File: src/rtl/camera_capture_pkg.sv
// rtl/camera_capture_pkg.sv - shared states, frame geometry and FIFO word layout for camera_capture
package camera_pkg;

   typedef enum logic [1:0] {
      IDLE    = 2'd0,
      CAPTURE = 2'd1,
      TAIL    = 2'd2,
      DRAIN   = 2'd3
   } state_e;

   localparam int DEF_IMG_W = 15;
   localparam int DEF_IMG_H = 5;
   localparam int TOTAL     = DEF_IMG_W * DEF_IMG_H;

   // Tag bit offsets above the data field: FIFO word = {sof, eol, eof, data}
   localparam int TAG_SOF = 2;
   localparam int TAG_EOL = 1;
   localparam int TAG_EOF = 0;

   function automatic int frame_pixels(input int w, input int h);
      return w * h;
   endfunction

endpackage

File: src/rtl/camera_capture_fifo.sv
// rtl/camera_capture_fifo.sv - synchronous first-word-fall-through FIFO
//
// Ports:
//   clk, rst         clock, synchronous active-high reset (flushes contents)
//   wr_en, wr_data   push request; taken when not full, or when full and popping
//   full             occupancy == DEPTH
//   rd_en            pop request; taken when not empty
//   rd_data          head entry (valid only while !empty)
//   empty            occupancy == 0
module capture_fifo #(
   parameter int WIDTH = 11,
   parameter int DEPTH = 16
) (
   input  logic             clk,
   input  logic             rst,
   input  logic             wr_en,
   input  logic [WIDTH-1:0] wr_data,
   output logic             full,
   input  logic             rd_en,
   output logic [WIDTH-1:0] rd_data,
   output logic             empty
);

   localparam int AW = $clog2(DEPTH);

   logic [WIDTH-1:0] mem_q [DEPTH];
   logic [AW-1:0]    wr_ptr_q;
   logic [AW-1:0]    rd_ptr_q;
   logic [AW:0]      count_q;
   logic             do_wr;
   logic             do_rd;

   assign empty   = (count_q == '0);
   assign full    = (count_q == (AW+1)'(DEPTH));
   assign rd_data = mem_q[rd_ptr_q];
   assign do_rd   = rd_en && !empty;
   // A pop in the same cycle frees the slot, so a push into a full FIFO still lands
   assign do_wr   = wr_en && (!full || do_rd);

   always_ff @(posedge clk) begin
      if (rst) begin
         wr_ptr_q <= '0;
         rd_ptr_q <= '0;
         count_q  <= '0;
      end else begin
         if (do_wr) wr_ptr_q <= wr_ptr_q + 1'b1;
         if (do_rd) rd_ptr_q <= rd_ptr_q + 1'b1;
         case ({do_wr, do_rd})
            2'b10:   count_q <= count_q + 1'b1;
            2'b01:   count_q <= count_q - 1'b1;
            default: ;
         endcase
      end
   end

   always_ff @(posedge clk) begin
      if (do_wr) mem_q[wr_ptr_q] <= wr_data;
   end

endmodule

File: src/rtl/camera_capture.sv
// rtl/camera_capture.sv - one-frame camera capture with positional tagging into a FWFT FIFO
//
// Ports:
//   clk, rst                 clock, synchronous active-high reset
//   start                    one-cycle frame request, honoured only in IDLE
//   cam_en                   camera enable, high for exactly IMG_W*IMG_H cycles
//   cam_valid, cam_data      camera byte stream (one cycle behind cam_en)
//   pix_valid/ready/data     tagged pixel stream out of the FIFO head
//   pix_sof/eol/eof          position tags of the head pixel
//   busy                     frame in progress
//   overflow                 sticky: a byte was dropped on a full FIFO
//   frame_done               one-cycle pulse when the frame has fully drained
module camera_capture
   import camera_pkg::*;
#(
   parameter int DATA_W     = 8,
   parameter int IMG_W      = 15,
   parameter int IMG_H      = 5,
   parameter int FIFO_DEPTH = 16
) (
   input  logic              clk,
   input  logic              rst,
   input  logic              start,
   output logic              cam_en,
   input  logic              cam_valid,
   input  logic [DATA_W-1:0] cam_data,
   output logic              pix_valid,
   input  logic              pix_ready,
   output logic [DATA_W-1:0] pix_data,
   output logic              pix_sof,
   output logic              pix_eol,
   output logic              pix_eof,
   output logic              busy,
   output logic              overflow,
   output logic              frame_done
);

   localparam int FTOTAL = frame_pixels(IMG_W, IMG_H);
   localparam int RCW    = $clog2(FTOTAL);
   localparam int CW     = (IMG_W > 1) ? $clog2(IMG_W) : 1;
   localparam int HW     = (IMG_H > 1) ? $clog2(IMG_H) : 1;
   localparam int EW     = DATA_W + 3;

   state_e          state_q;
   logic [RCW-1:0]  req_cnt_q;
   logic [CW-1:0]   col_q;
   logic [HW-1:0]   row_q;
   logic            cam_en_q;
   logic            busy_q;
   logic            overflow_q;
   logic            frame_done_q;

   logic            fifo_full;
   logic            fifo_empty;
   logic            push;
   logic            pop;
   logic            last_col;
   logic            last_row;
   logic [EW-1:0]   wr_word;
   logic [EW-1:0]   rd_word;

   // Stray bytes after a reset land in IDLE and must not be stored
   assign push = cam_valid && (state_q != IDLE);
   assign pop  = pix_ready && !fifo_empty;

   always_comb begin
      last_col = (col_q == CW'(IMG_W - 1));
      last_row = (row_q == HW'(IMG_H - 1));
      wr_word  = '0;
      wr_word[DATA_W-1:0]       = cam_data;
      wr_word[DATA_W + TAG_SOF] = (col_q == '0) && (row_q == '0);
      wr_word[DATA_W + TAG_EOL] = last_col;
      wr_word[DATA_W + TAG_EOF] = last_col && last_row;
   end

   capture_fifo #(
      .WIDTH (EW),
      .DEPTH (FIFO_DEPTH)
   ) u_fifo (
      .clk     (clk),
      .rst     (rst),
      .wr_en   (push),
      .wr_data (wr_word),
      .full    (fifo_full),
      .rd_en   (pop),
      .rd_data (rd_word),
      .empty   (fifo_empty)
   );

   always_ff @(posedge clk) begin
      if (rst) begin
         state_q      <= IDLE;
         req_cnt_q    <= '0;
         col_q        <= '0;
         row_q        <= '0;
         cam_en_q     <= 1'b0;
         busy_q       <= 1'b0;
         overflow_q   <= 1'b0;
         frame_done_q <= 1'b0;
      end else begin
         frame_done_q <= 1'b0;

         // Position advances on every arrival so tags stay positional even when bytes drop
         if (cam_valid) begin
            if (last_col) begin
               col_q <= '0;
               row_q <= last_row ? '0 : row_q + 1'b1;
            end else begin
               col_q <= col_q + 1'b1;
            end
         end

         if (push && fifo_full && !pop) overflow_q <= 1'b1;

         case (state_q)
            IDLE: begin
               // The frame_done cycle is still IDLE; a start there is ignored
               if (start && !frame_done_q) begin
                  state_q    <= CAPTURE;
                  cam_en_q   <= 1'b1;
                  busy_q     <= 1'b1;
                  req_cnt_q  <= '0;
                  col_q      <= '0;
                  row_q      <= '0;
                  overflow_q <= 1'b0;
               end
            end
            CAPTURE: begin
               if (req_cnt_q == RCW'(FTOTAL - 1)) begin
                  state_q  <= TAIL;
                  cam_en_q <= 1'b0;
               end else begin
                  req_cnt_q <= req_cnt_q + 1'b1;
               end
            end
            TAIL: state_q <= DRAIN;
            DRAIN: begin
               if (fifo_empty) begin
                  state_q      <= IDLE;
                  busy_q       <= 1'b0;
                  frame_done_q <= 1'b1;
               end
            end
            default: state_q <= IDLE;
         endcase
      end
   end

   assign cam_en     = cam_en_q;
   assign busy       = busy_q;
   assign overflow   = overflow_q;
   assign frame_done = frame_done_q;
   assign pix_valid  = !fifo_empty;
   assign pix_data   = fifo_empty ? '0 : rd_word[DATA_W-1:0];
   assign pix_sof    = !fifo_empty && rd_word[DATA_W + TAG_SOF];
   assign pix_eol    = !fifo_empty && rd_word[DATA_W + TAG_EOL];
   assign pix_eof    = !fifo_empty && rd_word[DATA_W + TAG_EOF];

endmodule

File: config.mk
export PLATFORM = ihp-sg13g2
export DESIGN_NAME = camera_capture
export DESIGN_NICKNAME = d
export VERILOG_FILES = /design/src/rtl/camera_capture_pkg.sv /design/src/rtl/camera_capture_fifo.sv /design/src/rtl/camera_capture.sv
export SDC_FILE = /design/constraint.sdc
export NUM_CORES = 1
export LEC_CHECK = 0
export BUFFER_PORTS_ARGS = -buffer_cell sg13g2_buf_2
export CAP_MARGIN = 5
export CORE_ASPECT_RATIO = 0.9
export CORE_MARGIN = 17
export CORE_UTILIZATION = 30
export CTS_CLUSTER_SIZE = 4
export DETAILED_ROUTE_END_ITERATION = 16
export SETUP_SLACK_MARGIN = 0.3
export SYNTH_ARGS = -nofsm -noshare
export SYNTH_HDL_FRONTEND = slang
export SYNTH_SLANG_ARGS = --single-unit
File: constraint.sdc
create_clock -name clk -period 3.8 [get_ports clk]
set_clock_uncertainty 0.2 [all_clocks]
set_input_delay 0.38 -clock clk [delete_from_list [all_inputs] [get_ports clk]]
set_output_delay 0.38 -clock clk [all_outputs]
set_load 0.01 [all_outputs]
==> out/metrics.cfg, run 1 <==
[clocking]
post_cts_resized = 0
clock-root-buffer = buf_8
cts_buffers = 63
h-tree-depth = 3
cts_tree = built
cts_buffer_depth = 3
clock_latency_ps = 330
cts.clk_slew.worst_paths_ps = 20
cts_hold_buf = 1
clkSinkCount = 213
postCtsSetupRepairBufs = 0

[global_routing]
grt_max_degree = 9
antenna_found_initial = 0
grt_pass1_wl_mm = 48.8
grt_pass1_vias = 6857
grt_overflow = 0
grt_use_total_pct = 5.21

[finish]
fillers = 3740
nets = 1082
n_antenna_cell = 0
drive_above_1_share_pct = 9.06
layout-area-overhead-vs-synth_pct = 19.7
fin_util_pct = 36.6

[critical_path]
crit_path_max_incr_delay_ps = 370
cp_max_fo = 8
crit_type = reg2out
cp_num_buf_inv = 3
end_kind = output port
start_kind = flip-flop
crit_chain = buf_2 > buf_1 > mux4_1 > mux4_1 > and2_1 > buf_2
arrival_ps = 2030
crit_family = buffers and inverters
crit_required_ps = 3220
cp_slowest_cell = buf_1

[synth]
yosysSeqAreaShare_pct = 55.2
yosysMostFrequentCell = dfrbpq_1
yosys.area.top_type_share_pct = 55.2
postSynthCellCount = 788
synth.avg_cell_area_um2 = 24.0
yosysUniqueCellTypes = 33
synth_comb_area_leader = multiplexers
ys_warn_count = 1
synth-simple-area-share_pct = 8.04
synthTopCellsByArea = dfrbpq_1 55%, mux2_1 13%, mux4_1 11%, o21ai_1 2.8%, nand2_1 2.4%
syn_area_um2 = 18900
synth_xor_area_share_pct = 0.998
synth_mux_area_share_pct = 23.6
synth-compound-area-share_pct = 4.59
ys_ff_latch = 213
ys.flop_type = dfrbpq_1
synth_common_cells = 213 x dfrbpq_1, 131 x mux2_1, 62 x nand2_1
yosysTopAreaCell = dfrbpq_1

[floorplan]
die_area_um2 = 81300
rows = 62
io_pins = 29
tap_cells = 0
die_y_um = 272
start_util_pct = 30.6
core-area_um2 = 61900
die_x_um = 299

[sta]
worstMarginPinSlew_ps = 750
timing.setup.tns_ps = 0
slew_headroom_pct = 70.1
rsz0062_at_grt = no
hold_violations = 0
fin_hold_ws_ps = 59.7
setup_violations = 0
maxSlewViolCount = 0
period_minus_slack_ps = 2610
max_freq_ghz = 0.383
finalCritPeriodShare_pct = 68.8
drv_fanout = 0

[route]
ant_nets = 0
dr_total_vias = 6292
dr.pass1.iters = 4
wl_per_cell_um = 29.8
drt_iter0_drc = 226
drcViolationCount = 0
wl_mm = 31.9
via_per_inst = 5.87

[flow_run]
drv_cap = 0

[placement]
routabilityCongestion = 0.461
post-dp-hpwl_mm = 22.6
io_buffers = 28

[power]
p_per_area_nw_per_um2 = 312
power_leakage_nw = 2610
total_power_mw = 7.06
peakVddDrop_mv = 4.32

[min_path]
worst_hold_path_type = in2reg

[run_status]
outcome = finished, final reports clean

worst paths after layout:
kind / from / cells after the start / slack, ps / to
setup / recovery: flip-flop / 6 / 1190 / pix_data[1]
hold / removal: cam_data[3] / 2 / 60 / u_fifo.mem_q[15][3]$_DFFE_PP_
setup reg to reg: state_q[1]$_SDFFE_PP0P_ / 8 / 1430 / u_fifo.mem_q[3][1]$_DFFE_PP_
hold reg to reg: u_fifo.mem_q[1][10]$_DFFE_PP_ / 2 / 80 / u_fifo.mem_q[1][10]$_DFFE_PP_
logic make-up after synthesis:
family	after synthesis
AOI/OAI and AO/OA	91
xor gates and xnor gates	13
buffers and inverters	107
DFF	213
muxes	186
other	1
and+or+nand+nor	177
state kept, by name (all words and copies together) (netlist names), 2 cells and up, named ones only:
| name | count |
|---|---|
| col_q | 4 |
| req_cnt_q | 7 |
| row_q | 3 |
| state_q | 2 |
| u_fifo.count_q | 5 |
| u_fifo.mem_q | 176 |
| u_fifo.rd_ptr_q | 4 |
| u_fifo.wr_ptr_q | 4 |
through the flow:
stage / instances / setup slack [ps] / instance area (µm²)
global placement: 1003 / 1420 / 19900
CTS: 1071 / 1110 / 22600
finish: 1071 / 1190 / 22600
detailed placement: 1003 / 1340 / 19900
global route: 1071 / 1020 / 22600
floorplan: 1000 / 2140 / 20500
metal layers:
metal | routed length (µm) | part of all wire [%] | vias up | global-route usage [%]
Metal5 | 0 | 0 | - | 0
Metal1 | - | - | 3391 | -
Metal4 | 653 | 2.0 | 0 | 0.0901
Metal3 | 15800 | 49 | 69 | 9.51
Metal2 | 15500 | 49 | 2832 | 11.4
final cells by class:
class	count	area, µm²	share of cell area [%]
clock buffers	65	2750	12.2
flip-flops and latches	213	10400	46.1
repair buffers	100	787	3.48
inverters	11	59.9	0.264
clock inverters	2	12.7	0.0561
multi-input cells	467	7050	31.1
tie cells	213	1550	6.83
where the power goes:
group	internal [mW]	switching [mW]
Sequential	3.21	0.0675
Combinational	0.334	0.287
Clock	2.29	0.871
cell usage in the layout, fill, tap and decap left out, types with 16 or more instances in the layout:
| cell | synthesis | routed |
|---|---|---|
| a21oi_1 | 19 | 19 |
| and2_1 | 16 | 16 |
| buf_1 | 47 | 70 |
| buf_16 | 9 | 56 |
| buf_2 | 19 | 29 |
| dfrbpq_1 | 213 | 213 |
| mux2_1 | 131 | 131 |
| mux4_1 | 55 | 55 |
| nand2_1 | 62 | 62 |
| nand3_1 | 23 | 23 |
| nor2_1 | 33 | 33 |
| o21ai_1 | 59 | 59 |
| tiehi | 1 | 213 |
(Power assumes the default switching activity.)
==> run 2: changes to the inputs <==
==> constraint.sdc (replaced) <==
create_clock -name clk -period 2.7 [get_ports clk]
set_clock_uncertainty 0.2 [all_clocks]
set_input_delay 0.27 -clock clk [delete_from_list [all_inputs] [get_ports clk]]
set_output_delay 0.27 -clock clk [all_outputs]
set_load 0.01 [all_outputs]
==> out/metrics.cfg, run 2 (synthesis gave the netlist of run 1 again) <==
[finish]
largest_reg_flops = 176  ; unchanged
final_cell_mix = 213 x dfrbpq_1, 213 x tiehi, 131 x mux2_1
regMostFlops = u_fifo.mem_q
n_antenna_cell = 0  ; unchanged
layout-area-overhead-vs-synth_pct = 20.5
nets = 1091  ; +0.83%
fin_util_pct = 36.8  ; +0.24 points
final_cell_area_um2 = 22800  ; +0.65%
drive_above_1_share_pct = 9.63  ; +0.57 points
reg_top3 = u_fifo.mem_q x176, req_cnt_q x7, u_fifo.count_q x5

[clocking]
cts_buffer_depth = 3  ; unchanged
postCtsSetupRepairBufs = 0  ; unchanged
cts.clk_slew.worst_paths_ps = 20  ; about the same
clkSinkCount = 213  ; unchanged
clock_latency_ps = 320  ; about the same
clock-root-buffer = buf_8
cts_buffers = 63  ; unchanged
cts_tree = built
h-tree-depth = 3  ; unchanged

[floorplan]
tap_cells = 0  ; unchanged
core-area_um2 = 61900  ; unchanged
die_x_um = 299  ; unchanged
start_util_pct = 30.6  ; unchanged
die_y_um = 272  ; unchanged
rows = 62  ; unchanged
die_area_um2 = 81300  ; unchanged
io_pins = 29  ; unchanged

[power]
net-switching-power_mw = 1.71  ; +40%
peakVddDrop_mv = 3.64  ; -16%
power_leakage_nw = 2600  ; -0.21%
p_per_area_nw_per_um2 = 436  ; +40%
switching_share_pct = 17.2  ; -0.13 points
p_int_mw = 8.22  ; +41%
clkPwrFrac_pct = 44.7  ; about the same
p_comb_share_pct = 8.8  ; about the same
seqPwrFrac_pct = 46.5  ; about the same

[flow_run]
drv_cap = 0  ; unchanged

[route]
wl_per_cell_um = 29.1  ; -2.4%
dr_wl_metal4_um = 243  ; -63%
drt_iter0_drc = 225  ; -0.44%
wl_mm = 31.4  ; -1.5%
via_per_inst = 5.84  ; -0.52%
wl_metal2_mm = 16.1  ; +4.2%
dr.pass1.iters = 4  ; unchanged
route.metal3.wl_mm = 15.0  ; -4.6%
dr_total_vias = 6312  ; +0.32%
drcViolationCount = 0  ; unchanged
ant_nets = 0  ; unchanged

[sta]
hold_violations = 0  ; unchanged
fin_hold_ws_ps = 49.0  ; -10.7 ps
worstMarginPinSlew_ps = 697  ; -53.2 ps
slew_headroom_pct = 72.2  ; +2.1 points
timing.setup.tns_ps = 0  ; unchanged
period_minus_slack_ps = 2270
max_freq_ghz = 0.441
maxSlewViolCount = 0  ; unchanged
drv_fanout = 0  ; unchanged
layout_setup_ws_ps = 435  ; -753 ps
rsz0062_at_grt = no
setup_violations = 0  ; unchanged
finalCritPeriodShare_pct = 83.9

[placement]
post-dp-hpwl_mm = 22.5  ; -0.41%
place_area_um2 = 19900  ; +0.24%
io_buffers = 28  ; unchanged
routabilityCongestion = 0.460  ; -0.26%
place_ws_ps = 671  ; -664 ps

[global_routing]
grt_max_degree = 9  ; unchanged
grt_use_total_pct = 5.13  ; -0.084 points
antenna_found_initial = 0  ; unchanged
grt_pass1_wl_mm = 48.2  ; -1.4%
grt_overflow = 0  ; unchanged
grt_pass1_vias = 6785  ; -1.1%

[critical_path]
end_kind = output port
arrival_ps = 1800  ; -230 ps
crit_type = reg2out
crit_required_ps = 2230  ; -990 ps
start_kind = flip-flop
cp_max_fo = 7  ; -1

[run_status]
outcome = finished, final reports clean

[min_path]
worst_hold_path_type = in2reg

run 2: cell types whose count changed in the layout (fill, tap and decap cells not counted), sizes merged:
cell / before / now
dlygate4sd3: 1 / 7
buf: 164 / 167
run 2: area by class of cell:
cell class	count	area, µm²
inverters	11	59.9
repair buffers	109	934
clock buffers	65	2750
multi-input cells	467	7050
flip-flops and latches	213	10400
clock inverters	2	12.7
tie cells	213	1550
fillers	3735	39100
run 2: worst paths after layout:
path / end / depth (start not counted) / slack (ps) / start
setup / recovery: pix_data[5] / 6 / 430 / flip-flop
hold reg to reg: u_fifo.mem_q[4][8]$_DFFE_PP_ / 2 / 80 / u_fifo.mem_q[4][8]$_DFFE_PP_
setup reg to reg: u_fifo.mem_q[9][0]$_DFFE_PP_ / 5 / 700 / state_q[1]$_SDFFE_PP0P_
hold / removal: cam_en$_SDFFE_PP0P_ / 5 / 50 / start
run 2: stage by stage:
step / cells / power (mW)
finish: 1080 / 9.93
global route: 1080 / 10.2
CTS: 1080 / 9.99
detailed placement: 1006 / 5.53
global placement: 1006 / 5.52
floorplan: 1000 / 5.29
run 2: metal layers:
layer | vias up | global-route usage [%] | share of wire [%]
Metal1 | 3399 | - | -
Metal2 | 2874 | 11.6 | 51
Metal3 | 39 | 9.14 | 48
Metal4 | 0 | 0 | 0.77
Metal5 | - | 0 | 0
run 2: critical path, cell delays in order (launching register included):
cell	delay (ps)
dfrbpq_1	270
buf_2	240
buf_1	270
mux4_1	310
mux4_1	220
and2_1	90
buf_2	80
run 2: power by group through the flow:
stage                     sequential (mW)  combinational (mW)  clock (mW)
after detailed placement             4.65               0.877           0
final                                4.62               0.873        4.44
after CTS                            4.62               0.890        4.49
after global routing                 4.63               0.963        4.62
after floorplan                      4.58               0.703           0
after global placement               4.64               0.873           0
run 2: timing repair:
action | in CTS | in global routing
gates resized for setup | 0 | 1
endpoints found under the setup margin | 0 | 1
hold buffers | 7 | 0
endpoints found under the hold margin | 18 | 0
==> run 3: changes to the inputs <==
==> constraint.sdc (replaced) <==
create_clock -name clk -period 2.13 [get_ports clk]
set_clock_uncertainty 0.2 [all_clocks]
set_input_delay 0.213 -clock clk [delete_from_list [all_inputs] [get_ports clk]]
set_output_delay 0.213 -clock clk [all_outputs]
set_load 0.01 [all_outputs]
==> out/metrics.cfg, run 3 (synthesis gave the netlist of run 1 again) <==
[run_status]
outcome = finished, final reports clean

[finish]
reg_top3 = u_fifo.mem_q x176, req_cnt_q x7, u_fifo.count_q x5
drive_above_1_share_pct = 12.0  ; +2.4 points
instances_no_fill = 1116  ; +3.3%
nets = 1127  ; +3.3%
mostFrequentLayoutCell = tiehi
regMostFlops = u_fifo.mem_q
n_antenna_cell = 0  ; unchanged
largest_reg_flops = 176  ; unchanged
final_cell_area_um2 = 23500  ; +3.0%
layout-area-overhead-vs-synth_pct = 24.1
fin_util_pct = 37.9  ; +1.1 points
final_cell_mix = 213 x tiehi, 211 x dfrbpq_1, 131 x mux2_1
fillers = 3693  ; -1.1%

[min_path]
worst_hold_path_type = in2reg
holdPathStages = 4  ; -1

[global_routing]
grt_pass1_vias = 6967  ; +2.7%
grt_max_degree = 9  ; unchanged
grt_pass1_wl_mm = 49.3  ; +2.4%
grt_overflow = 0  ; unchanged
antenna_found_initial = 0  ; unchanged
grt_use_total_pct = 5.25  ; +0.12 points

[power]
peakVddDrop_mv = 5.40  ; +48%
total_power_mw = 12.7  ; +28%
power_leakage_nw = 2580  ; -0.94%
p_per_area_nw_per_um2 = 542  ; +24%

[critical_path]
end_kind = output port
start_kind = flip-flop
crit_required_ps = 1720  ; -510 ps
crit_path_max_incr_delay_ps = 250  ; -60 ps
cp_slowest_cell = mux4_1
reg2reg_depth = 7  ; +2
crit_type = reg2out
crit_top_cell = mux4_1
crit_chain = buf_16 > buf_1 > mux4_1 > mux4_1 > and2_2 > buf_2
cp_max_fo = 8  ; +1
arrival_ps = 1410  ; -390 ps

[clocking]
clock_latency_ps = 330  ; about the same
cts_buffers = 63  ; unchanged
cts.clk_slew.worst_paths_ps = 20  ; about the same
h-tree-depth = 3  ; unchanged
cts_tree = built
clock-root-buffer = buf_8
clkSinkCount = 213  ; unchanged
cts_buffer_depth = 3  ; unchanged

[route]
drcViolationCount = 0  ; unchanged
ant_nets = 0  ; unchanged
wl_metal2_mm = 16.2  ; +0.38%
wl_mm = 32.1  ; +2.2%
via_per_inst = 5.84  ; about the same
dr.pass1.iters = 4  ; unchanged
dr_wl_metal4_um = 415  ; +71%
drt_iter0_drc = 370  ; +64%
dr_total_vias = 6522  ; +3.3%
wl_per_cell_um = 28.8  ; -1.1%
route.metal3.wl_mm = 15.5  ; +3.0%
top_layer_used = Metal4

[sta]
timing.setup.tns_ps = 0  ; unchanged
period_minus_slack_ps = 1830
layout_setup_ws_ps = 305  ; -130 ps
maxSlewViolCount = 0  ; unchanged
drv_fanout = 0  ; unchanged
max_freq_ghz = 0.548
worstMarginPinSlew_ps = 398  ; -299 ps
finalCritPeriodShare_pct = 85.7
fin_hold_ws_ps = 51.7  ; +2.62 ps
rsz0062_at_grt = yes
slew_headroom_pct = 84.1  ; +12 points
hold_violations = 0  ; unchanged
setup_violations = 0  ; unchanged

[floorplan]
die_x_um = 299  ; unchanged
die_area_um2 = 81300  ; unchanged
start_util_pct = 30.6  ; unchanged
io_pins = 29  ; unchanged
rows = 62  ; unchanged
tap_cells = 0  ; unchanged
core-area_um2 = 61900  ; unchanged
die_y_um = 272  ; unchanged

[placement]
io_buffers = 28  ; unchanged
post-dp-hpwl_mm = 22.6  ; +0.52%
place_ws_ps = 288  ; -383 ps
routabilityCongestion = 0.464  ; +1.0%
place_area_um2 = 20000  ; +0.63%
dp.cells = 1021  ; +1.5%

[flow_run]
drv_cap = 0  ; unchanged

-- run 3: power by group --
group / internal [mW] / total, mW / switching, mW
registers: 5.72 / 5.83 / 0.102
logic: 0.674 / 1.22 / 0.546
clock network: 4.09 / 5.67 / 1.58
total: 10.5 / 12.7 / 2.23
-- run 3: timing repair --
item / 4_1_cts / 5_1_grt
setup buffers: 4 / 13
hold buffers: 11 / 0
gates resized for setup: 35 / 11
endpoints found under the setup margin: 16 / 85
pin swaps: 2 / 3
hold endpoints to repair: 25 / 0
-- run 3: worst paths after layout --
check,slack (ps),from,end
min,50,cam_valid,col_q[0]$_SDFF_PP0_
max,300,flip-flop,pix_eol
max reg2reg,390,u_fifo.count_q[2]$_SDFFE_PP0P_,u_fifo.mem_q[12][3]$_DFFE_PP_
min reg2reg,80,u_fifo.mem_q[4][10]$_DFFE_PP_,u_fifo.mem_q[4][10]$_DFFE_PP_
-- run 3: layout make-up --
class | count | area [µm²] | share of cell area, %
Sequential cell | 213 | 10400 | 44.5
Multi-Input combinational cell | 467 | 7060 | 30.1
Clock buffer | 65 | 2750 | 11.7
Timing Repair Buffer | 145 | 1590 | 6.80
Tie cell | 213 | 1550 | 6.59
Inverter | 11 | 59.9 | 0.255
Clock inverter | 2 | 12.7 | 0.0541
-- run 3: critical path: cells and delay by family (launching register included) --
kind / cells / cell delay [ps]
DFF: 1 / 230
and+or+nand+nor: 1 / 110
buffers and inverters: 3 / 280
muxes: 2 / 450
-- run 3: routing by layer --
metal   global-route usage (%)  up-vias
Metal2                    11.9     2968
Metal5                       0        -
Metal3                    9.33       77
Metal4                       0        0
Metal1                       -     3477
